This run uses the IHP SG13G2 PDK with a modified .lib file. The gates' delay, capacitance and power values were changed, so the results differ from those of the original IHP SG13G2. The other PDK files (.lef, .gds, wire RC) are unchanged.

### config.mk
export PLATFORM = ihp-sg13g2
export DESIGN_NAME = decode_queue_flat
export DESIGN_NICKNAME = d
export VERILOG_FILES = /design/src/rtl/decode_queue_if.sv /design/src/rtl/decode_queue.sv /design/src/flat_wrapper.sv
export SDC_FILE = /design/constraint.sdc
export NUM_CORES = 1
export LEC_CHECK = 0
export BUFFER_PORTS_ARGS = -buffer_cell sg13g2_buf_2
export CORE_AREA = 24 24 263 266
export DETAILED_ROUTE_END_ITERATION = 12
export DIE_AREA = 0 0 287 290
export LIB_FILES = /design/modified/sg13g2_stdcell_typ_1p20V_25C.lib
export PLACE_DENSITY = 0.82
export SLEW_MARGIN = 20
export SYNTH_ARGS = -nofsm -noshare
export SYNTH_HDL_FRONTEND = slang
export SYNTH_SLANG_ARGS = --single-unit
### constraint.sdc
create_clock -name clk -period 1.5 [get_ports clk]
set_clock_uncertainty 0.15 [all_clocks]
set_input_delay 0.225 -clock clk [delete_from_list [all_inputs] [get_ports clk]]
set_output_delay 0.225 -clock clk [all_outputs]
set_load 0.01 [all_outputs]
### src/rtl/decode_queue_if.sv
// -----------------------------------------------------------------------------
// decode_queue_if
// Bundles the fetch-side and issue-side handshakes of decode_queue.
//   flush          : discard everything buffered plus this cycle's input
//   in_valid/ready : fetch handshake, in_addr is the word address [ADDR_WIDTH-1:2]
//   in_insn        : raw 32-bit instruction word
//   out_valid/ready: issue handshake for the FIFO head
//   out_addr/insn  : address and raw word of the head entry
//   out_class      : 0 ALU,1 LOAD,2 STORE,3 BRANCH,4 JAL,5 JALR,6 SYSTEM,7 OTHER
//   out_rd/rs1/rs2 : register index fields of the head entry
//   out_imm        : sign-extended immediate of the head entry
//   out_illegal    : head entry is an illegal encoding
//   count          : occupied FIFO entries
// master = producer/consumer side (fetch + issue), slave = the decode queue.
// -----------------------------------------------------------------------------
interface decode_queue_if #(
    parameter int ADDR_WIDTH = 32,
    parameter int DEPTH      = 4
);
    logic                          flush;
    logic                          in_valid;
    logic                          in_ready;
    logic [ADDR_WIDTH-3:0]         in_addr;
    logic [31:0]                   in_insn;
    logic                          out_valid;
    logic                          out_ready;
    logic [ADDR_WIDTH-3:0]         out_addr;
    logic [31:0]                   out_insn;
    logic [2:0]                    out_class;
    logic [4:0]                    out_rd;
    logic [4:0]                    out_rs1;
    logic [4:0]                    out_rs2;
    logic [31:0]                   out_imm;
    logic                          out_illegal;
    logic [$clog2(DEPTH+1)-1:0]    count;

    modport master (
        output flush, in_valid, in_addr, in_insn, out_ready,
        input  in_ready, out_valid, out_addr, out_insn, out_class,
               out_rd, out_rs1, out_rs2, out_imm, out_illegal, count
    );

    modport slave (
        input  flush, in_valid, in_addr, in_insn, out_ready,
        output in_ready, out_valid, out_addr, out_insn, out_class,
               out_rd, out_rs1, out_rs2, out_imm, out_illegal, count
    );
endinterface

### src/rtl/decode_queue.sv
// -----------------------------------------------------------------------------
// decode_queue
// RV32I decode stage with a DEPTH-entry FIFO between fetch and issue.
// Incoming instructions are decoded combinationally (class, immediate) and the
// decoded bundle is written into the FIFO on push; all out_* signals come from
// the head entry, i.e. from registered state only.
// Ports:
//   clk  : clock
//   rst  : synchronous active-high reset (same effect as flush)
//   bus  : decode_queue_if.slave, fetch and issue handshakes plus flush/count
// Parameters: ADDR_WIDTH (address width, low 2 bits dropped), DEPTH (power of 2, >= 2)
// Optional feature macro: DECODE_ILLEGAL_CHECK_EN -- when defined, illegal
// encodings are flagged at push time; otherwise out_illegal is tied low.
// -----------------------------------------------------------------------------
module decode_queue #(
    parameter int ADDR_WIDTH = 32,
    parameter int DEPTH      = 4
) (
    input  logic           clk,
    input  logic           rst,
    decode_queue_if.slave  bus
);
    localparam int PTR_W = $clog2(DEPTH);
    localparam int CNT_W = $clog2(DEPTH + 1);
    localparam logic [CNT_W-1:0] FULL_CNT = CNT_W'(DEPTH);

    localparam logic [2:0] CLS_ALU    = 3'd0;
    localparam logic [2:0] CLS_LOAD   = 3'd1;
    localparam logic [2:0] CLS_STORE  = 3'd2;
    localparam logic [2:0] CLS_BRANCH = 3'd3;
    localparam logic [2:0] CLS_JAL    = 3'd4;
    localparam logic [2:0] CLS_JALR   = 3'd5;
    localparam logic [2:0] CLS_SYSTEM = 3'd6;
    localparam logic [2:0] CLS_OTHER  = 3'd7;

    typedef struct packed {
        logic [ADDR_WIDTH-3:0] addr;
        logic [31:0]           insn;
        logic [2:0]            cls;
        logic [31:0]           imm;
    } entry_t;

    entry_t            mem [DEPTH];
    logic [PTR_W-1:0]  wr_ptr_reg;
    logic [PTR_W-1:0]  rd_ptr_reg;
    logic [CNT_W-1:0]  count_reg;

    logic              push;
    logic              pop;
    logic [2:0]        dec_class;
    logic [31:0]       dec_imm;
    logic [31:0]       insn;
    logic [6:0]        opcode;

    assign insn   = bus.in_insn;
    assign opcode = insn[6:0];

    // in_ready comes from the registered count only, so a full queue never
    // accepts even if the head is being popped in the same cycle.
    assign bus.in_ready  = (count_reg < FULL_CNT);
    assign bus.out_valid = (count_reg != '0);
    assign push = bus.in_valid && bus.in_ready && !bus.flush;
    assign pop  = bus.out_valid && bus.out_ready && !bus.flush;

    // Combinational decode of the incoming word.
    always_comb begin
        dec_class = CLS_OTHER;
        dec_imm   = 32'd0;
        case (opcode)
            7'b0110111, 7'b0010111: begin   // LUI, AUIPC: U-type
                dec_class = CLS_ALU;
                dec_imm   = {insn[31:12], 12'b0};
            end
            7'b0010011: begin               // OP-IMM: I-type
                dec_class = CLS_ALU;
                dec_imm   = {{21{insn[31]}}, insn[30:20]};
            end
            7'b0110011: dec_class = CLS_ALU; // OP: no immediate
            7'b0000011: begin
                dec_class = CLS_LOAD;
                dec_imm   = {{21{insn[31]}}, insn[30:20]};
            end
            7'b0100011: begin
                dec_class = CLS_STORE;
                dec_imm   = {{21{insn[31]}}, insn[30:25], insn[11:7]};
            end
            7'b1100011: begin
                dec_class = CLS_BRANCH;
                dec_imm   = {{20{insn[31]}}, insn[7], insn[30:25], insn[11:8], 1'b0};
            end
            7'b1101111: begin
                dec_class = CLS_JAL;
                dec_imm   = {{12{insn[31]}}, insn[19:12], insn[20], insn[30:21], 1'b0};
            end
            7'b1100111: begin
                dec_class = CLS_JALR;
                dec_imm   = {{21{insn[31]}}, insn[30:20]};
            end
            7'b1110011: begin
                dec_class = CLS_SYSTEM;
                dec_imm   = {{21{insn[31]}}, insn[30:20]};
            end
            default: begin
                dec_class = CLS_OTHER;
                dec_imm   = 32'd0;
            end
        endcase
    end

    // Pointer and occupancy tracking; flush has priority over everything.
    always_ff @(posedge clk) begin
        if (rst || bus.flush) begin
            wr_ptr_reg <= '0;
            rd_ptr_reg <= '0;
            count_reg  <= '0;
        end else begin
            if (push) wr_ptr_reg <= wr_ptr_reg + PTR_W'(1);
            if (pop)  rd_ptr_reg <= rd_ptr_reg + PTR_W'(1);
            if (push && !pop)      count_reg <= count_reg + CNT_W'(1);
            else if (pop && !push) count_reg <= count_reg - CNT_W'(1);
        end
    end

    // Storage is not reset; outputs are don't-care while out_valid is low.
    always_ff @(posedge clk) begin
        if (push) begin
            mem[wr_ptr_reg] <= '{addr: bus.in_addr, insn: insn,
                                 cls: dec_class, imm: dec_imm};
        end
    end

    assign bus.out_addr  = mem[rd_ptr_reg].addr;
    assign bus.out_insn  = mem[rd_ptr_reg].insn;
    assign bus.out_class = mem[rd_ptr_reg].cls;
    assign bus.out_imm   = mem[rd_ptr_reg].imm;
    assign bus.out_rd    = mem[rd_ptr_reg].insn[11:7];
    assign bus.out_rs1   = mem[rd_ptr_reg].insn[19:15];
    assign bus.out_rs2   = mem[rd_ptr_reg].insn[24:20];
    assign bus.count     = count_reg;

`ifdef DECODE_ILLEGAL_CHECK_EN
    logic       illegal_mem [DEPTH];
    logic       dec_illegal;
    logic       known_opcode;
    logic [2:0] funct3;

    assign funct3 = insn[14:12];

    always_comb begin
        known_opcode = 1'b0;
        case (opcode)
            7'b0110111, 7'b0010111, 7'b0010011, 7'b0110011,
            7'b0000011, 7'b0100011, 7'b1100011, 7'b1101111,
            7'b1100111, 7'b1110011, 7'b0001111: known_opcode = 1'b1;
            default:                            known_opcode = 1'b0;
        endcase
    end

    // Branch funct3 010/011 are unassigned; JALR only defines funct3 000.
    assign dec_illegal = (insn[1:0] != 2'b11) || !known_opcode
                      || (opcode == 7'b1100011 && funct3[2:1] == 2'b01)
                      || (opcode == 7'b1100111 && funct3 != 3'b000);

    always_ff @(posedge clk) begin
        if (push) illegal_mem[wr_ptr_reg] <= dec_illegal;
    end

    assign bus.out_illegal = illegal_mem[rd_ptr_reg];
`else
    assign bus.out_illegal = 1'b0;
`endif

endmodule

### src/flat_wrapper.sv
// flat-port wrapper written by rule: the top's interface ports become plain ports
module decode_queue_flat 
#(
    parameter int ADDR_WIDTH = 32,
    parameter int DEPTH      = 4
)
  (clk, rst, bus_flush, bus_in_valid, bus_in_addr, bus_in_insn, bus_out_ready, bus_in_ready, bus_out_valid, bus_out_addr, bus_out_insn, bus_out_class, bus_out_rd, bus_out_rs1, bus_out_rs2, bus_out_imm, bus_out_illegal, bus_count);
  decode_queue_if #(.ADDR_WIDTH(ADDR_WIDTH), .DEPTH(DEPTH)) bus_i ();
  input  logic clk;
  input  logic rst;
  input wire logic [$bits(bus_i.flush)-1:0] bus_flush;
  input wire logic [$bits(bus_i.in_valid)-1:0] bus_in_valid;
  input wire logic [$bits(bus_i.in_addr)-1:0] bus_in_addr;
  input wire logic [$bits(bus_i.in_insn)-1:0] bus_in_insn;
  input wire logic [$bits(bus_i.out_ready)-1:0] bus_out_ready;
  output wire logic [$bits(bus_i.in_ready)-1:0] bus_in_ready;
  output wire logic [$bits(bus_i.out_valid)-1:0] bus_out_valid;
  output wire logic [$bits(bus_i.out_addr)-1:0] bus_out_addr;
  output wire logic [$bits(bus_i.out_insn)-1:0] bus_out_insn;
  output wire logic [$bits(bus_i.out_class)-1:0] bus_out_class;
  output wire logic [$bits(bus_i.out_rd)-1:0] bus_out_rd;
  output wire logic [$bits(bus_i.out_rs1)-1:0] bus_out_rs1;
  output wire logic [$bits(bus_i.out_rs2)-1:0] bus_out_rs2;
  output wire logic [$bits(bus_i.out_imm)-1:0] bus_out_imm;
  output wire logic [$bits(bus_i.out_illegal)-1:0] bus_out_illegal;
  output wire logic [$bits(bus_i.count)-1:0] bus_count;
  assign bus_i.flush = bus_flush;
  assign bus_i.in_valid = bus_in_valid;
  assign bus_i.in_addr = bus_in_addr;
  assign bus_i.in_insn = bus_in_insn;
  assign bus_i.out_ready = bus_out_ready;
  assign bus_in_ready = bus_i.in_ready;
  assign bus_out_valid = bus_i.out_valid;
  assign bus_out_addr = bus_i.out_addr;
  assign bus_out_insn = bus_i.out_insn;
  assign bus_out_class = bus_i.out_class;
  assign bus_out_rd = bus_i.out_rd;
  assign bus_out_rs1 = bus_i.out_rs1;
  assign bus_out_rs2 = bus_i.out_rs2;
  assign bus_out_imm = bus_i.out_imm;
  assign bus_out_illegal = bus_i.out_illegal;
  assign bus_count = bus_i.count;
  decode_queue #(.ADDR_WIDTH(ADDR_WIDTH), .DEPTH(DEPTH)) u_core (.clk(clk), .rst(rst), .bus(bus_i));
endmodule
### ihp-sg13g2_excerpts/config.mk
# Some lines of ihp-sg13g2/config.mk
# A value set with ?= is a default, which the design's own settings replace.
export DONT_USE_CELLS += \
sg13g2_lgcp_1 \
sg13g2_sighold \
sg13g2_slgcp_1 \
sg13g2_dfrbp_2
export CORE_MARGIN ?= 17.5
export PLACE_DENSITY ?= 0.65
export MIN_ROUTING_LAYER    ?= Metal2
export MAX_ROUTING_LAYER    ?= Metal5
### ihp-sg13g2_excerpts/tech.lef
# Some lines of ihp-sg13g2/lef/sg13g2_tech.lef
LAYER Metal1
  TYPE ROUTING ;
  DIRECTION HORIZONTAL ;
  PITCH 0.42 ;
  WIDTH 0.16 ;
END Metal1
LAYER Metal2
  TYPE ROUTING ;
  DIRECTION VERTICAL ;
  PITCH 0.48 ;
  WIDTH 0.20 ;
END Metal2
LAYER Metal3
  TYPE ROUTING ;
  DIRECTION HORIZONTAL ;
  PITCH 0.42 ;
  WIDTH 0.20 ;
END Metal3
LAYER Metal4
  TYPE ROUTING ;
  DIRECTION VERTICAL ;
  PITCH 0.48 ;
  WIDTH 0.20 ;
END Metal4
LAYER Metal5
  TYPE ROUTING ;
  DIRECTION HORIZONTAL ;
  PITCH 0.42 ;
  WIDTH 0.20 ;
END Metal5
# Some lines of ihp-sg13g2/lef/sg13g2_stdcell.lef
SITE CoreSite
  CLASS CORE ;
  SIZE 0.48 BY 3.78 ;
END CoreSite
### ihp-sg13g2_excerpts/setRC.tcl
# Some lines of ihp-sg13g2/setRC.tcl
# Resistance in kohm and capacitance in pF, per um of wire. Final timing uses extracted values instead.
set_layer_rc -layer Metal2 -resistance 2.53519E-03 -capacitance 1.69121E-04
set_layer_rc -layer Metal3 -resistance 1.54329E-03 -capacitance 1.82832E-04
set_layer_rc -layer Metal4 -resistance 6.31424E-04 -capacitance 1.66454E-04
set_layer_rc -layer Metal5 -resistance 6.84051E-04 -capacitance 8.57431E-05
set_wire_rc -signal -resistance 2.07259E-03 -capacitance 1.73072E-04
set_wire_rc -clock -resistance 2.48603E-03 -capacitance 1.44812E-04
### ihp-sg13g2_excerpts/modified/cells.lib
/* modified .lib (not the original values) */
/* Excerpt of the modified library that the flow read. It holds, for a selection of cell families,
   the type with the most total area after synthesis of the first run. Some cells of the worst setup
   path after layout of the first run are included. Delay tables are given for some arcs of that
   path, cut to the rows and columns near its slews and loads. Where several tables fit an arc's
   edges, the slowest sets its delay; tables that set no delay on this path are left out. Further
   tables are examples, with their first few index points only. Other cells, attributes and tables
   are omitted. */
/* /design/modified/sg13g2_stdcell_typ_1p20V_25C.lib (modified) */
library (sg13g2_stdcell_typ_1p20V_25C) {
  delay_model : table_lookup;
  capacitive_load_unit (1,pf);
  leakage_power_unit : "1pW";
  time_unit : "1ns";
  voltage_unit : "1V";
  nom_voltage : 1.2;
  power_lut_template (POWER_7x7ds1) {
    variable_1 : input_transition_time;
    variable_2 : total_output_net_capacitance;
  }
  lu_table_template (TIMING_DELAY_7x7ds1) {
    variable_1 : input_net_transition;
    variable_2 : total_output_net_capacitance;
  }
  power_lut_template (passive_POWER_7x1ds1) {
    variable_1 : input_transition_time;
  }
  cell (sg13g2_a22oi_1) {
    area : 10.8486;
    cell_leakage_power : 266.621;
    pin (Y) {
      direction : "output";
      function : "!((A1*A2)+(B1*B2))";
      timing () {
        related_pin : "A1";
        timing_sense : negative_unate;
        timing_type : combinational;
        cell_rise (TIMING_DELAY_7x7ds1) {
          index_1 ("0.0186, 0.0966, 0.174");
          index_2 ("0.001, 0.0234");
          values ( \
            "0.0508308, 0.174417", \
            "0.0771063, 0.205725", \
            "0.0927315, 0.231784" \
          );
        }
      }
    }
    pin (A1) {
      direction : "input";
      capacitance : 0.0026691;
    }
    pin (A2) {
      direction : "input";
      capacitance : 0.00266229;
    }
    pin (B1) {
      direction : "input";
      capacitance : 0.00261257;
    }
    pin (B2) {
      direction : "input";
      capacitance : 0.00259324;
    }
  }
  cell (sg13g2_and2_1) {
    area : 9.072;
    cell_leakage_power : 255.955;
    pin (X) {
      direction : "output";
      function : "(A*B)";
      timing () {
        related_pin : "A";
        timing_sense : positive_unate;
        timing_type : combinational;
        cell_rise (TIMING_DELAY_7x7ds1) {
          index_1 ("0.0186, 0.0966");
          index_2 ("0.001, 0.0234");
          values ( \
            "0.0649715, 0.13238", \
            "0.0965175, 0.16488" \
          );
        }
      }
    }
    pin (A) {
      direction : "input";
      capacitance : 0.00193235;
    }
    pin (B) {
      direction : "input";
      capacitance : 0.00192745;
    }
  }
  cell (sg13g2_buf_2) {
    area : 9.072;
    pin (X) {
      direction : "output";
      function : "A";
      timing () {
        related_pin : "A";
        timing_sense : positive_unate;
        timing_type : combinational;
        cell_fall (TIMING_DELAY_7x7ds1) {
          index_1 ("0.0186, 0.0966, 0.174");
          index_2 ("0.001, 0.0468");
          values ( \
            "0.0677629, 0.13605", \
            "0.108035, 0.177765", \
            "0.134512, 0.206357" \
          );
        }
      }
    }
    pin (A) {
      direction : "input";
      capacitance : 0.00193825;
    }
  }
  cell (sg13g2_buf_4) {
    area : 14.5152;
    pin (X) {
      direction : "output";
      function : "A";
      timing () {
        related_pin : "A";
        timing_sense : positive_unate;
        timing_type : combinational;
        cell_rise (TIMING_DELAY_7x7ds1) {
          index_1 ("0.0186, 0.0966");
          index_2 ("0.001, 0.0936");
          values ( \
            "0.0786576, 0.162584", \
            "0.124944, 0.210183" \
          );
        }
      }
    }
    pin (A) {
      direction : "input";
      capacitance : 0.00273959;
    }
  }
  cell (sg13g2_buf_8) {
    area : 23.5872;
    cell_leakage_power : 768.886;
    pin (X) {
      direction : "output";
      function : "A";
    }
    pin (A) {
      direction : "input";
      capacitance : 0.00633868;
    }
  }
  cell (sg13g2_dfrbpq_1) {
    area : 48.9888;
    cell_leakage_power : 622.83;
    pin (Q) {
      direction : "output";
      function : "IQ";
    }
    pin (CLK) {
      direction : "input";
      capacitance : 0.00210496;
      internal_power () {
        rise_power (passive_POWER_7x1ds1) {
          index_1 ("0.0186, 0.0966");
          values ( \
            "0.00806416, 0.00778216" \
          );
        }
      }
    }
    pin (D) {
      direction : "input";
      capacitance : 0.00107891;
    }
    pin (RESET_B) {
      direction : "input";
      capacitance : 0.00386586;
    }
    ff (IQ,IQN) {
      clear : "RESET_B'";
      clocked_on : "CLK";
      next_state : "D";
    }
  }
  cell (sg13g2_dfrbpq_2) {
    area : 50.8032;
    pin (Q) {
      direction : "output";
      function : "IQ";
      timing () {
        related_pin : "CLK";
        timing_sense : non_unate;
        timing_type : rising_edge;
        cell_rise (TIMING_DELAY_7x7ds1) {
          index_1 ("0.0186, 0.0966");
          index_2 ("0.0468, 0.078, 0.1296");
          values ( \
            "0.200966, 0.237555, 0.297706", \
            "0.232499, 0.269061, 0.329291" \
          );
        }
      }
    }
    pin (CLK) {
      direction : "input";
      capacitance : 0.00211209;
    }
    pin (D) {
      direction : "input";
      capacitance : 0.00108169;
    }
    pin (RESET_B) {
      direction : "input";
      capacitance : 0.00389935;
    }
    ff (IQ,IQN) {
      clear : "RESET_B'";
      clocked_on : "CLK";
      next_state : "D";
    }
  }
  cell (sg13g2_inv_1) {
    area : 5.4432;
    cell_leakage_power : 120.966;
    pin (Y) {
      direction : "output";
      function : "!(A)";
      timing () {
        related_pin : "A";
        timing_sense : negative_unate;
        timing_type : combinational;
        cell_rise (TIMING_DELAY_7x7ds1) {
          index_1 ("0.0186, 0.0966");
          index_2 ("0.001, 0.0234");
          values ( \
            "0.0180969, 0.0747093", \
            "0.0350534, 0.112094" \
          );
        }
      }
    }
    pin (A) {
      direction : "input";
      capacitance : 0.0029248;
    }
  }
  cell (sg13g2_mux4_1) {
    area : 38.1024;
    cell_leakage_power : 832.305;
    pin (X) {
      direction : "output";
      function : "(A0*(!S0*!S1))+(A1*(S0*!S1))+(A2*(!S0*S1))+(A3*(S0*S1))";
      timing () {
        related_pin : "S0";
        timing_sense : negative_unate;
        timing_type : combinational;
        when : "(A2 * !A3 * S1)";
        cell_fall (TIMING_DELAY_7x7ds1) {
          index_1 ("0.0186, 0.0966, 0.174");
          index_2 ("0.001, 0.0234, 0.039");
          values ( \
            "0.157816, 0.223381, 0.255964", \
            "0.189887, 0.255337, 0.288008", \
            "0.210345, 0.275724, 0.30804" \
          );
        }
      }
      internal_power () {
        related_pin : "S1";
        rise_power (POWER_7x7ds1) {
          index_1 ("0.0186, 0.0966, 0.174");
          index_2 ("0.001, 0.0234");
          values ( \
            "0.00572608, 0.00595647", \
            "0.005952, 0.00623105", \
            "0.0061614, 0.00637246" \
          );
        }
      }
    }
    pin (A0) {
      direction : "input";
      capacitance : 0.00200333;
    }
    pin (A1) {
      direction : "input";
      capacitance : 0.00198701;
    }
    pin (A2) {
      direction : "input";
      capacitance : 0.00200236;
    }
    pin (A3) {
      direction : "input";
      capacitance : 0.00204682;
    }
    pin (S0) {
      direction : "input";
      capacitance : 0.00593912;
    }
    pin (S1) {
      direction : "input";
      capacitance : 0.003613;
    }
  }
  cell (sg13g2_nand2_1) {
    area : 7.2576;
    cell_leakage_power : 86.1203;
    pin (Y) {
      direction : "output";
      function : "!(A*B)";
      timing () {
        related_pin : "A";
        timing_sense : negative_unate;
        timing_type : combinational;
        cell_rise (TIMING_DELAY_7x7ds1) {
          index_1 ("0.0186, 0.0966");
          index_2 ("0.001, 0.0234");
          values ( \
            "0.0161298, 0.0616708", \
            "0.031031, 0.0919542" \
          );
        }
      }
    }
    pin (A) {
      direction : "input";
      capacitance : 0.00213559;
    }
    pin (B) {
      direction : "input";
      capacitance : 0.00220381;
    }
  }
  cell (sg13g2_nor2_1) {
    area : 7.2576;
    cell_leakage_power : 135.165;
    pin (Y) {
      direction : "output";
      function : "!(A+B)";
      timing () {
        related_pin : "A";
        timing_sense : negative_unate;
        timing_type : combinational;
        cell_rise (TIMING_DELAY_7x7ds1) {
          index_1 ("0.0186, 0.0966");
          index_2 ("0.001, 0.0234, 0.039");
          values ( \
            "0.0457232, 0.18848, 0.286339", \
            "0.0715156, 0.222404, 0.320592" \
          );
        }
      }
    }
    pin (A) {
      direction : "input";
      capacitance : 0.00249336;
    }
    pin (B) {
      direction : "input";
      capacitance : 0.00239363;
    }
  }
  cell (sg13g2_o21ai_1) {
    area : 9.072;
    cell_leakage_power : 187.427;
    pin (Y) {
      direction : "output";
      function : "!((A1+A2)*B1)";
      timing () {
        related_pin : "A1";
        timing_sense : negative_unate;
        timing_type : combinational;
        cell_rise (TIMING_DELAY_7x7ds1) {
          index_1 ("0.0186, 0.0966, 0.174");
          index_2 ("0.001, 0.0234, 0.039");
          values ( \
            "0.0474575, 0.158775, 0.234999", \
            "0.0676973, 0.181783, 0.258207", \
            "0.0808576, 0.201473, 0.278177" \
          );
        }
      }
      internal_power () {
        related_pin : "B1";
        rise_power (POWER_7x7ds1) {
          index_1 ("0.0186, 0.0966");
          index_2 ("0.001, 0.0234, 0.039");
          values ( \
            "0.00163983, 0.00213711, 0.00212973", \
            "0.00149133, 0.00190857, 0.0019463" \
          );
        }
      }
    }
    pin (A1) {
      direction : "input";
      capacitance : 0.00229265;
    }
    pin (A2) {
      direction : "input";
      capacitance : 0.00227161;
    }
    pin (B1) {
      direction : "input";
      capacitance : 0.00218255;
    }
  }
  cell (sg13g2_or2_1) {
    area : 9.072;
    cell_leakage_power : 180.385;
    pin (X) {
      direction : "output";
      function : "(A+B)";
      timing () {
        related_pin : "A";
        timing_sense : positive_unate;
        timing_type : combinational;
        cell_rise (TIMING_DELAY_7x7ds1) {
          index_1 ("0.0186, 0.0966");
          index_2 ("0.001, 0.0234, 0.039");
          values ( \
            "0.0603124, 0.130905, 0.177378", \
            "0.100078, 0.17123, 0.21776" \
          );
        }
      }
    }
    pin (A) {
      direction : "input";
      capacitance : 0.00229594;
    }
    pin (B) {
      direction : "input";
      capacitance : 0.00213632;
    }
  }
  cell (sg13g2_tiehi) {
    area : 7.2576;
    cell_leakage_power : 82.4539;
    pin (L_HI) {
      direction : "output";
      function : "1";
    }
  }
  cell (sg13g2_xor2_1) {
    area : 14.5152;
    cell_leakage_power : 258.744;
    pin (X) {
      direction : "output";
      function : "(A^B)";
      timing () {
        related_pin : "A";
        timing_sense : non_unate;
        timing_type : combinational;
        cell_rise (TIMING_DELAY_7x7ds1) {
          index_1 ("0.0186, 0.0966");
          index_2 ("0.001, 0.0234, 0.039");
          values ( \
            "0.0757568, 0.24596, 0.362533", \
            "0.112668, 0.288659, 0.405611" \
          );
        }
      }
    }
    pin (A) {
      direction : "input";
      capacitance : 0.00402169;
    }
    pin (B) {
      direction : "input";
      capacitance : 0.00359493;
    }
  }
}
(results with the modified .lib)
# Cells and area after synthesis of the first run, for the excerpt's cell types
# cell_type n total_area_um2
set synth_cell_usage {}
lappend synth_cell_usage {dfrbpq_1 397 19448.6}
lappend synth_cell_usage {mux4_1 97 3695.9}
lappend synth_cell_usage {o21ai_1 145 1315.4}
lappend synth_cell_usage {nand2_1 179 1299.1}
lappend synth_cell_usage {buf_8 28 660.4}
lappend synth_cell_usage {a22oi_1 53 575.0}
lappend synth_cell_usage {buf_4 29 420.9}
lappend synth_cell_usage {buf_2 43 390.1}
lappend synth_cell_usage {inv_1 60 326.6}
lappend synth_cell_usage {nor2_1 11 79.8}
lappend synth_cell_usage {xor2_1 4 58.1}
lappend synth_cell_usage {and2_1 6 54.4}
lappend synth_cell_usage {or2_1 4 36.3}
lappend synth_cell_usage {tiehi 1 7.3}
lappend synth_cell_usage {{other types (22)} 347 4927.9}
lappend synth_cell_usage {{all cells} 1404 33295.9}

# Cell delays on the worst setup path of the routed design of the first run
# Extracted parasitics: loads include the wires, and delays are computed at the effective capacitance, not at the whole load.
dict set report layout_launch {
  kind {register -> output}
  launch_clock_arrival_ns 0.3370
}
# cell_type arc edges input_wire_delay_ns in_slew_ns fanout load_pF arc_delay_ns
set layout_arcs {}
lappend layout_arcs {dfrbpq_2 {CLK -> Q} {rise -> rise} 0.0000 0.0273 8 0.0808 0.2433}
lappend layout_arcs {buf_8 {A -> X} {rise -> rise} 0.0012 0.1426 6 0.0545 0.1434}
lappend layout_arcs {buf_4 {A -> X} {rise -> rise} 0.0009 0.0484 5 0.0505 0.1408}
lappend layout_arcs {mux4_1 {S0 -> X} {rise -> fall} 0.0014 0.0726 1 0.0146 0.2196}
lappend layout_arcs {buf_2 {A -> X} {fall -> fall} 0.0004 0.0601 1 0.0158 0.1114}
dict set report layout_capture {
  arrival_time_ns 1.1997
  required_ns 1.1250
  slack_ns -0.0747
}

(results with the modified .lib)
==> impl_results.md, run 1 <==
- Via count: 12660
- First-pass GRT wire length: 98290 um
- Post-synth top area share: 0.5841
- Static Leak: 1.789 uW
- Fin crit share: 1.050
- CTS clk-pin slew, worst paths: 0.03 ns
- Dominant cells by area after synthesis: dfrbpq_1 58%, mux4_1 11%, mux2_1 10%
- Routed vias/inst: 5.928
- Pin count of the biggest net entering global routing: 9
- N_taps: 0
- Crit path DAT: 1.20 ns
- Critical-path cell list: buf_8 -> buf_4 -> mux4_1 -> buf_2
- Ant diodes: 0
- WL per Instance: 30.67 um
- Placeable Area: 56810 um2
- Starting Density: 0.5861
- Max reg flops: 388
- Slew Limit Fails: 0
- Pwr Density: 536.6 nW/um2
- Sequential-to-total area share from yosys stat: 0.5841
- RePlAce Congestion: 0.5012
- Syn_area_per_cell: 23.72 um2
- Root buffer cell: buf_8
- Most common cell in the netlist: dfrbpq_1
- Row count: 63
- Setup crit start kind: register
- Antenna violations before repair: 0
- Tmin final: 1.575 ns
- Status: finished with violations
- Sequential cell fraction of total power: 0.539
- DRC: 0
- Max IR drop VDD: 5157 uV
- Kind of end point of the critical path: primary output
- Sw Share: 0.1733
- Hold Fails Final Rpt: 0
- Post-route ant nets: 0
- Core Util, Final: 0.7319
- CTS tree: built
- Pins over their fanout limit: 0
- Worst Max-Slew Pin Slew: 0.3136 ns
- Max Fclk: 635.0 MHz
- Setup Crit Path Kind: register to primary output
- DR pass1 iterations: 5
- Placed insts: 1998
- DIE HEIGHT: 290 um
- CTS H-tree lvls: 3
- Fraction of layout cells with a size suffix above 1: 0.1564
- Post-Syn Area: 33300 um2
- Post-synth top cells: 397 x dfrbpq_1, 192 x mux2_1, 179 x nand2_1, 145 x o21ai_1, 97 x mux4_1
- Slew headroom: 0.8749
- CP max-delay cell: dfrbpq_2
- Synth area leader: dfrbpq_1
- Max Root-Sink Buffers: 3
- Internal power: 18440 uW
- DIE WIDTH: 287 um
- Area grow syn2layout: 24.87%
- Setup ws final: -0.07471 ns
- Placed Area: 37270 um2
- Worst hold path type: input port to register
- Warnings from Yosys: 1
- Cts bufs inserted: 59
- Final HPWL DP: 48680 um
- Number of global-route vias before repair: 13280
- Max-Cap Viols: 0
- Final setup viols: 55
- Top Ports: 185
- Clock latency on the worst-skew pair: 0.34 ns
- Num Clock Sinks: 397
- Top FF cell, synth: dfrbpq_1
- IO buf count: 183
- Psw: 3868 uW
- Final nets: 2197
- Layout fillers: 2168
- Critical path required time: 1.12 ns
- Syn Inst Count: 1404
- Total track usage: 0.09967
- Count of cell types in the netlist: 36
- Die footprint: 83230 um2
- Logic gate share of total power: 0.091
- Final Hold Slack: 0.03472 ns
- Critical-path maximum fanout: 8
- Initial drt markers: 732
- GRT overflow: 0
- Seq cells post-synth: 397
- Slowest cell delay on critical path: 0.24 ns
- Failing checks: negative setup slack
- Unrepaired setup endpoints after global routing: true
- Final instance area: 41580 um2
- Clock power frac: 0.371
- Finished Layout Cells: 2135
- DP Worst Slack: -0.04905 ns
- Routed wire length: 65480 um
## power by group through the flow
stage | registers, uW | clock network, uW | logic [uW]
detailed placement | 12100 | 0 | 1830
floorplan | 11900 | 0 | 1200
finish | 12000 | 8270 | 2020
global route | 12100 | 8660 | 2230
CTS | 12000 | 8290 | 1980
global placement | 12000 | 0 | 1760
## worst max-delay path: cells and delay by family (launching register included)
kind / cells / cell delay, ns
buffers and inverters: 3 / 0.39
multiplexers: 1 / 0.22
flip-flops: 1 / 0.24
## per-stage QoR
step / power (uW) / setup TNS, ns
after floorplan: 13110 / 0
after global placement: 13790 / -0.05220
after detailed placement: 13900 / -0.2707
after CTS: 22260 / -4.668
after global routing: 22990 / -9.088
final: 22310 / -1.131
## path summary, 6_finish.rpt
check,slack [ns],from,cells past startpoint,to
min,0.03,bus_flush,4,u_core.bus.count[2]
max reg2reg,0.16,u_core.wr_ptr_reg[1],4,u_core.mem[0][68]
min reg2reg,0.06,u_core.mem[0][51],2,u_core.mem[0][51]
max,-0.07,register,4,bus_out_addr[5]
## placed cells by master (no fill, tap or decap), types with 53 or more instances in the layout
cell	netlist	final
dfrbpq_1	397	395
nand2_1	179	179
inv_1	60	60
mux4_1	97	97
dlygate4sd3_1	0	61
buf_2	43	214
o21ai_1	145	145
buf_1	53	113
tiehi	1	397
buf_16	0	57
a22oi_1	53	53
mux2_1	192	192
## per-layer routing
| metal | track usage | wire length, um | up-vias |
|---|---|---|---|
| Metal5 | 0 | 4 | - |
| Metal4 | 0.002694 | 1845 | 2 |
| Metal3 | 0.1503 | 26980 | 276 |
| Metal2 | 0.2560 | 36650 | 5955 |
| Metal1 | - | - | 6423 |
## area by class of cell
class / count / area (um2) / area share
multi-input combinational: 792 / 11660 / 0.2803
clock buffer: 66 / 2776 / 0.06676
timing repair buffer: 422 / 4482 / 0.1078
sequential: 397 / 19450 / 0.4678
tie: 398 / 2889 / 0.06947
inverter: 60 / 326.6 / 0.007854
## repair_timing
item,in CTS,in global routing
setup buffers,3,7
resized for setup,61,16
endpoints found under the setup margin,112,137
endpoints found under the hold margin,294,0
hold buffers,61,0
pin swaps,0,2
## kinds of logic (layout without fill, tap and decap cells)
group,Yosys count,after routing,share of synthesized area
flops,397,397,0.5841
mux,289,289,0.2156
simple gates,267,267,0.06506
compound gates,229,229,0.06615
buf+inv,213,548,0.06556
xor+xnor,7,7,0.003052
other cells,2,398,0.0004359
Note: power is estimated with default switching activity, not from simulation.
==> inputs of run 2 (changes only) <==
- TNS_END_PERCENT: default -> 50
- clock period: 1.5 -> 1.7 ns (I/O delays scaled with it)
(results with the modified .lib)
==> run 2 against run 1 <==
The flow now finishes without violations. Die area is the same. Power is 12% lower. First-iteration DRC count shrank 14%. Critical path type unchanged. Critical endpoint is now bus_out_insn[5].
==> impl_results.md, run 2 (synthesis gave the netlist of run 1 again) <==
- Status: completed
- CP max-delay cell: mux4_1
- Critical-path maximum fanout: 8 (unchanged)
- N_taps: 0 (unchanged)
- Final nets: 2157 (-1.8%)
- Root buffer cell: buf_8
- Via count: 12420 (-1.9%)
- Number of global-route vias before repair: 13010 (-2.0%)
- RePlAce Congestion: 0.5057 (+0.90%)
- Placeable Area: 56810 um2 (unchanged)
- DIE HEIGHT: 290 um (unchanged)
- Final HPWL DP: 48870 um (+0.39%)
- Total track usage: 0.1003 (+0.0006606)
- Post-route ant nets: 0 (unchanged)
- Fin crit share: 0.9434
- Critical path required time: 1.29 ns (+0.17 ns)
- Most used cell, CP: buf_8
- Critical R2R Launch: u_core.wr_ptr_reg[0]
- Setup bufs post-CTS: 0 (-3)
- Setup crit start kind: register
- Top Ports: 185 (unchanged)
- First-pass GRT wire length: 98170 um (-0.12%)
- Finished Layout Cells: 2095 (-1.9%)
- Ant diodes: 0 (unchanged)
- Area grow syn2layout: 22.86%
- DR pass1 iterations: 4 (-1)
- Slowest cell delay on critical path: 0.23 ns (about the same)
- Initial drt markers: 626 (-14%)
- Clock latency on the worst-skew pair: 0.34 ns (about the same)
- Starting Density: 0.5861 (unchanged)
- CTS H-tree lvls: 3 (unchanged)
- CTS tree: built
- Total negative slack: 0 ns (+1.131 ns)
- Kind of end point of the critical path: primary output
- DRC: 0 (unchanged)
- Max IR drop VDD: 5822 uV (+13%)
- Hold Fails Final Rpt: 0 (unchanged)
- Worst hold path type: input port to register
- DIE WIDTH: 287 um (unchanged)
- Crit path DAT: 1.20 ns (about the same)
- Pwr Density: 480.7 nW/um2 (-10%)
- Max-Cap Viols: 0 (unchanged)
- Slew Limit Fails: 0 (unchanged)
- Tmin final: 1.604 ns
- Max reg flops: 388 (unchanged)
- Static Leak: 1.814 uW (+1.4%)
- Final setup viols: 0 (-100%)
- Pins over their fanout limit: 0 (unchanged)
- IO buf count: 183 (unchanged)
- Die footprint: 83230 um2 (unchanged)
- Commonest cells after routing, fill and taps aside: 397 x tiehi, 396 x dfrbpq_1, 224 x buf_2, 192 x mux2_1, 179 x nand2_1
- Routed wire length: 65470 um (about the same)
- Slew headroom: 0.8766 (+0.001666)
- Setup Crit Path Kind: register to primary output
- Fraction of layout cells with a size suffix above 1: 0.1532 (-0.003218)
- Placed insts: 1974 (-1.2%)
- WL per Instance: 31.25 um (+1.9%)
- Num Clock Sinks: 397 (unchanged)
- Row count: 63 (unchanged)
- Max Fclk: 623.6 MHz
- Most common cell after layout, fill and taps aside: tiehi
- GRT overflow: 0 (unchanged)
- Routed vias/inst: 5.927 (about the same)
- Cts bufs inserted: 59 (unchanged)
- Antenna violations before repair: 0 (unchanged)
- Start point of the worst hold path: bus_in_insn[31]
- Pin count of the biggest net entering global routing: 9 (unchanged)
- CTS clk-pin slew, worst paths: 0.03 ns (about the same)
- Unrepaired setup endpoints after global routing: false
- Worst Max-Slew Pin Slew: 0.3095 ns (-0.004178 ns)
- Critical-path cell list: buf_8 -> buf_8 -> buf_4 -> mux4_1 -> buf_2
- Max Root-Sink Buffers: 3 (unchanged)
run 2: changes by cell type in the layout (fill, tap and decap cells not counted):
cell	before	now
buf_16	57	56
buf_1	113	90
buf_2	214	224
dfrbpq_1	395	396
buf_8	32	15
nor2_1	10	11
buf_4	11	8
dlygate4sd3_1	61	55
dfrbpq_2	2	1
nor2_2	8	7
run 2: cell type report:
cell class	instances	area (um2)
fill	2285	15900
inverter	60	326.6
tie	398	2889
timing repair buffer	382	3818
sequential	397	19450
multi-input combinational	792	11650
clock buffer	66	2776
run 2: routing by layer:
metal   vias to the layer above  GRT usage  routed length (um)
Metal2                     5833     0.2613               37230
Metal5                        -          0                  12
Metal1                     6343          -                   -
Metal3                      240     0.1464               26460
Metal4                        2   0.005032                1770
run 2: critical path: cells and delay by family (launching register included):
| family | cells | cell delay (ns) |
|---|---|---|
| DFF | 1 | 0.17 |
| muxes | 1 | 0.23 |
| buffers and inverters | 4 | 0.45 |
run 2: repair_timing:
item                                    in CTS  in global routing
hold buffers                                55                  0
endpoints found under the setup margin      89                 93
hold endpoints to repair                   215                  0
cloned                                       0                  0
gates resized for setup                     24                 11
run 2: where the power goes:
group	total (uW)	internal [uW]	switching [uW]
Clock	7310	5070	2240
Combinational	1730	908	822
Sequential	10600	10300	367
Total	19700	16200	3430
run 2: stage by stage:
stage / hold WS, ns / cell area [um2] / total power, uW / worst slack (ns) / utilization
detailed placement: 0.05860 / 37090 / 12280 / 0.07723 / 0.6529
global placement: 0.05501 / 37090 / 12180 / 0.08830 / 0.6529
finish: 0.01724 / 40910 / 19670 / 0.09630 / 0.7201
floorplan: 0.04892 / 36170 / 11570 / 0.4933 / -
global route: 0.007109 / 40910 / 20250 / 0.01179 / 0.7201
CTS: 0.001196 / 40850 / 19640 / 0.003506 / 0.7191
run 2: final timing paths:
kind	to	slack [ns]	cells after the start
setup / recovery	bus_out_insn[5]	0.1	5
hold / removal	u_core.mem[2][66]	0.02	3
setup reg to reg	u_core.mem[1][26]	0.26	5
hold reg to reg	u_core.mem[3][11]	0.07	2
==> inputs of run 3 (changes only) <==
- CELL_PAD_IN_SITES_DETAIL_PLACEMENT: default -> 0
- CELL_PAD_IN_SITES_GLOBAL_PLACEMENT: default -> 1
- CORE_AREA: 24 24 263 266 -> 24 24 284 287
- DIE_AREA: 0 0 287 290 -> 0 0 308 311
- PLACE_DENSITY: 0.82 -> default
- PLACE_DENSITY_LB_ADDON: default -> 0.1
- RECOVER_POWER: default -> 100
(results with the modified .lib)
==> run 3 against run 2 <==
Cell count up 1.0%. Via count down 3.6%. Sequential share of layout area down 0.25 points. Count of clock-buffer cells in the layout unchanged. Critical path type is now input port to register. Largest cell class unchanged.
==> impl_results.md, run 3 (synthesis gave the netlist of run 1 again) <==
- Status: completed
- Total power: 19580 uW (-0.46%)
- Tmin final: 1.678 ns (+0.07440 ns)
- Area grow syn2layout: 23.52%
- Final HPWL DP: 48760 um (-0.22%)
- Post-route ant nets: 0 (unchanged)
- Core Util, Final: 0.6162 (-0.1039)
- Number of global-route vias before repair: 12960 (-0.37%)
- Routed length on Metal4: 667 um (-62%)
- Pins over their fanout limit: 0 (unchanged)
- Slew headroom: 0.8493 (-0.02724)
- N_taps: 0 (unchanged)
- Fraction of layout cells with a size suffix above 1: 0.1408 (-0.01239)
- Reg2reg setup slack: 0.25 ns (about the same)
- Hold Path End: u_core.mem[2][37]
- Pin count of the biggest net entering global routing: 9 (unchanged)
- Layout fillers: 3265 (+43%)
- First-pass GRT wire length: 95340 um (-2.9%)
- Critical path required time: 1.80 ns (+0.51 ns)
- Setup Crit Path Kind: input port to register
- Ant diodes: 0 (unchanged)
- Worst r2r path cells: 5 (unchanged)
- DR WL Metal3: 28280 um (+6.9%)
- Max Root-Sink Buffers: 3 (unchanged)
- Via count: 11970 (-3.6%)
- Crit path DAT: 1.78 ns (+0.58 ns)
- Worst Max-Slew Pin Slew: 0.3778 ns (+0.06829 ns)
- Critical-path maximum fanout: 8 (unchanged)
- Most common cell after layout, fill and taps aside: tiehi
- CTS tree: built
- Placeable Area: 66750 um2 (+17%)
- Hold path cells: 3 (unchanged)
- Start point of the worst hold path: bus_in_insn[2]
- Max IR drop VDD: 20680 uV (+260%)
- DR pass1 iterations: 4 (unchanged)
- DIE HEIGHT: 311 um (+7.2%)
- Final setup viols: 0 (unchanged)
- Max Fclk: 595.9 MHz (-4.4%)
- Die footprint: 95790 um2 (+15%)
- Cts bufs inserted: 59 (unchanged)
- Hold Fails Final Rpt: 0 (unchanged)
- IO buf count: 183 (unchanged)
- Setup ws final: 0.02191 ns (-0.07440 ns)
- Setup crit start kind: input port
- Antenna violations before repair: 0 (unchanged)
- Clock latency on the worst-skew pair: 0.35 ns (about the same)
- CTS H-tree lvls: 3 (unchanged)
- Static Leak: 2.623 uW (+45%)
- Max-Cap Viols: 0 (unchanged)
- Kind of end point of the critical path: register
- Routed wire length: 63140 um (-3.6%)
- CTS clk-pin slew, worst paths: 0.03 ns (about the same)
- Max reg flops: 388 (unchanged)
- WL per Instance: 29.84 um (-4.5%)
- DP Worst Slack: 0.05535 ns (-0.02188 ns)
- Slew Limit Fails: 0 (unchanged)
- Area occupied by multi-input gates: 11640 um2 (-0.12%)
- Unrepaired setup endpoints after global routing: true
- Worst hold path type: input port to register
- Routed vias/inst: 5.657 (-4.6%)
- Pwr Density: 475.9 nW/um2 (-1.0%)
- Num Clock Sinks: 397 (unchanged)
- Fin crit share: 0.9871 (+0.04376)
- Total track usage: 0.08500 (-0.01534)
- Starting Density: 0.4989 (-0.08726)
- Initial drt markers: 449 (-28%)
- Row count: 68 (+7.9%)
- Top Ports: 185 (unchanged)
- DIE WIDTH: 308 um (+7.3%)
- Final nets: 2178 (+0.97%)
- RePlAce Congestion: 0.5019 (-0.75%)
- DRC: 0 (unchanged)
- Critical R2R Launch: u_core.bus.count[2]
- GRT overflow: 0 (unchanged)
- Root buffer cell: buf_8
- Top Layer Used: Metal4
- R2R Path End: u_core.mem[2][77]
- Commonest cells after routing, fill and taps aside: 397 x tiehi, 395 x dfrbpq_1, 198 x buf_2, 192 x mux2_1, 179 x nand2_1
- FF/Latch Area: 19450 um2 (about the same)
- Metal2 WL: 34190 um (-8.2%)
run 3: routing by layer:
layer   GRT usage  up-vias
Metal5          0        -
Metal4          0        0
Metal3     0.1411      106
Metal2     0.2045     5467
Metal1          -     6398
run 3: worst max path at each step:
| stage | start | to | cells past startpoint |
|---|---|---|---|
| after floorplan | register | bus_out_addr[0] | 4 |
| after global placement | register | bus_out_insn[5] | 4 |
| after detailed placement | bus_flush | u_core.mem[0][93] | 6 |
| after CTS | register | bus_out_imm[21] | 4 |
| after global routing | register | bus_out_insn[16] | 4 |
| final | bus_in_valid | u_core.mem[2][77] | 7 |
run 3: worst max-delay path, cell delays in order:
cell	delay [ns]
dlygate4sd3_1	0.38
buf_1	0.13
nand2b_2	0.08
nor3_1	0.22
buf_1	0.23
buf_1	0.30
mux2_1	0.18
run 3: where the power goes:
group	internal [uW]	switching (uW)	total [uW]
clock	5070	2250	7320
combinational	914	750	1660
sequential	10300	338	10600
total	16200	3330	19600
run 3: cell type report:
type	count	area share
timing repair buffer	403	0.09846
multi-input combinational	792	0.2829
clock buffer	66	0.06749
inverter	60	0.007940
sequential	397	0.4729
tie	398	0.07023
run 3: metrics by stage:
stage               hold slack [ns]  cells  cell area [um2]  setup TNS, ns
global route              -0.001937   2116            41130        -0.7210
CTS                       0.0001062   2114            41030         -1.817
floorplan                   0.04892   1800            36170              0
finish                      0.04942   2116            41130              0
detailed placement          0.05881   1989            37170              0
global placement            0.05540   1989            37170              0
run 3: repair_timing:
| action | in CTS | in global routing |
|---|---|---|
| setup endpoints to repair | 104 | 103 |
| cloned | 0 | 0 |
| setup buffers | 0 | 1 |
| pin swaps | 0 | 0 |
| gates resized for setup | 34 | 17 |
| hold endpoints to repair | 264 | 1 |
| hold buffers | 59 | 1 |
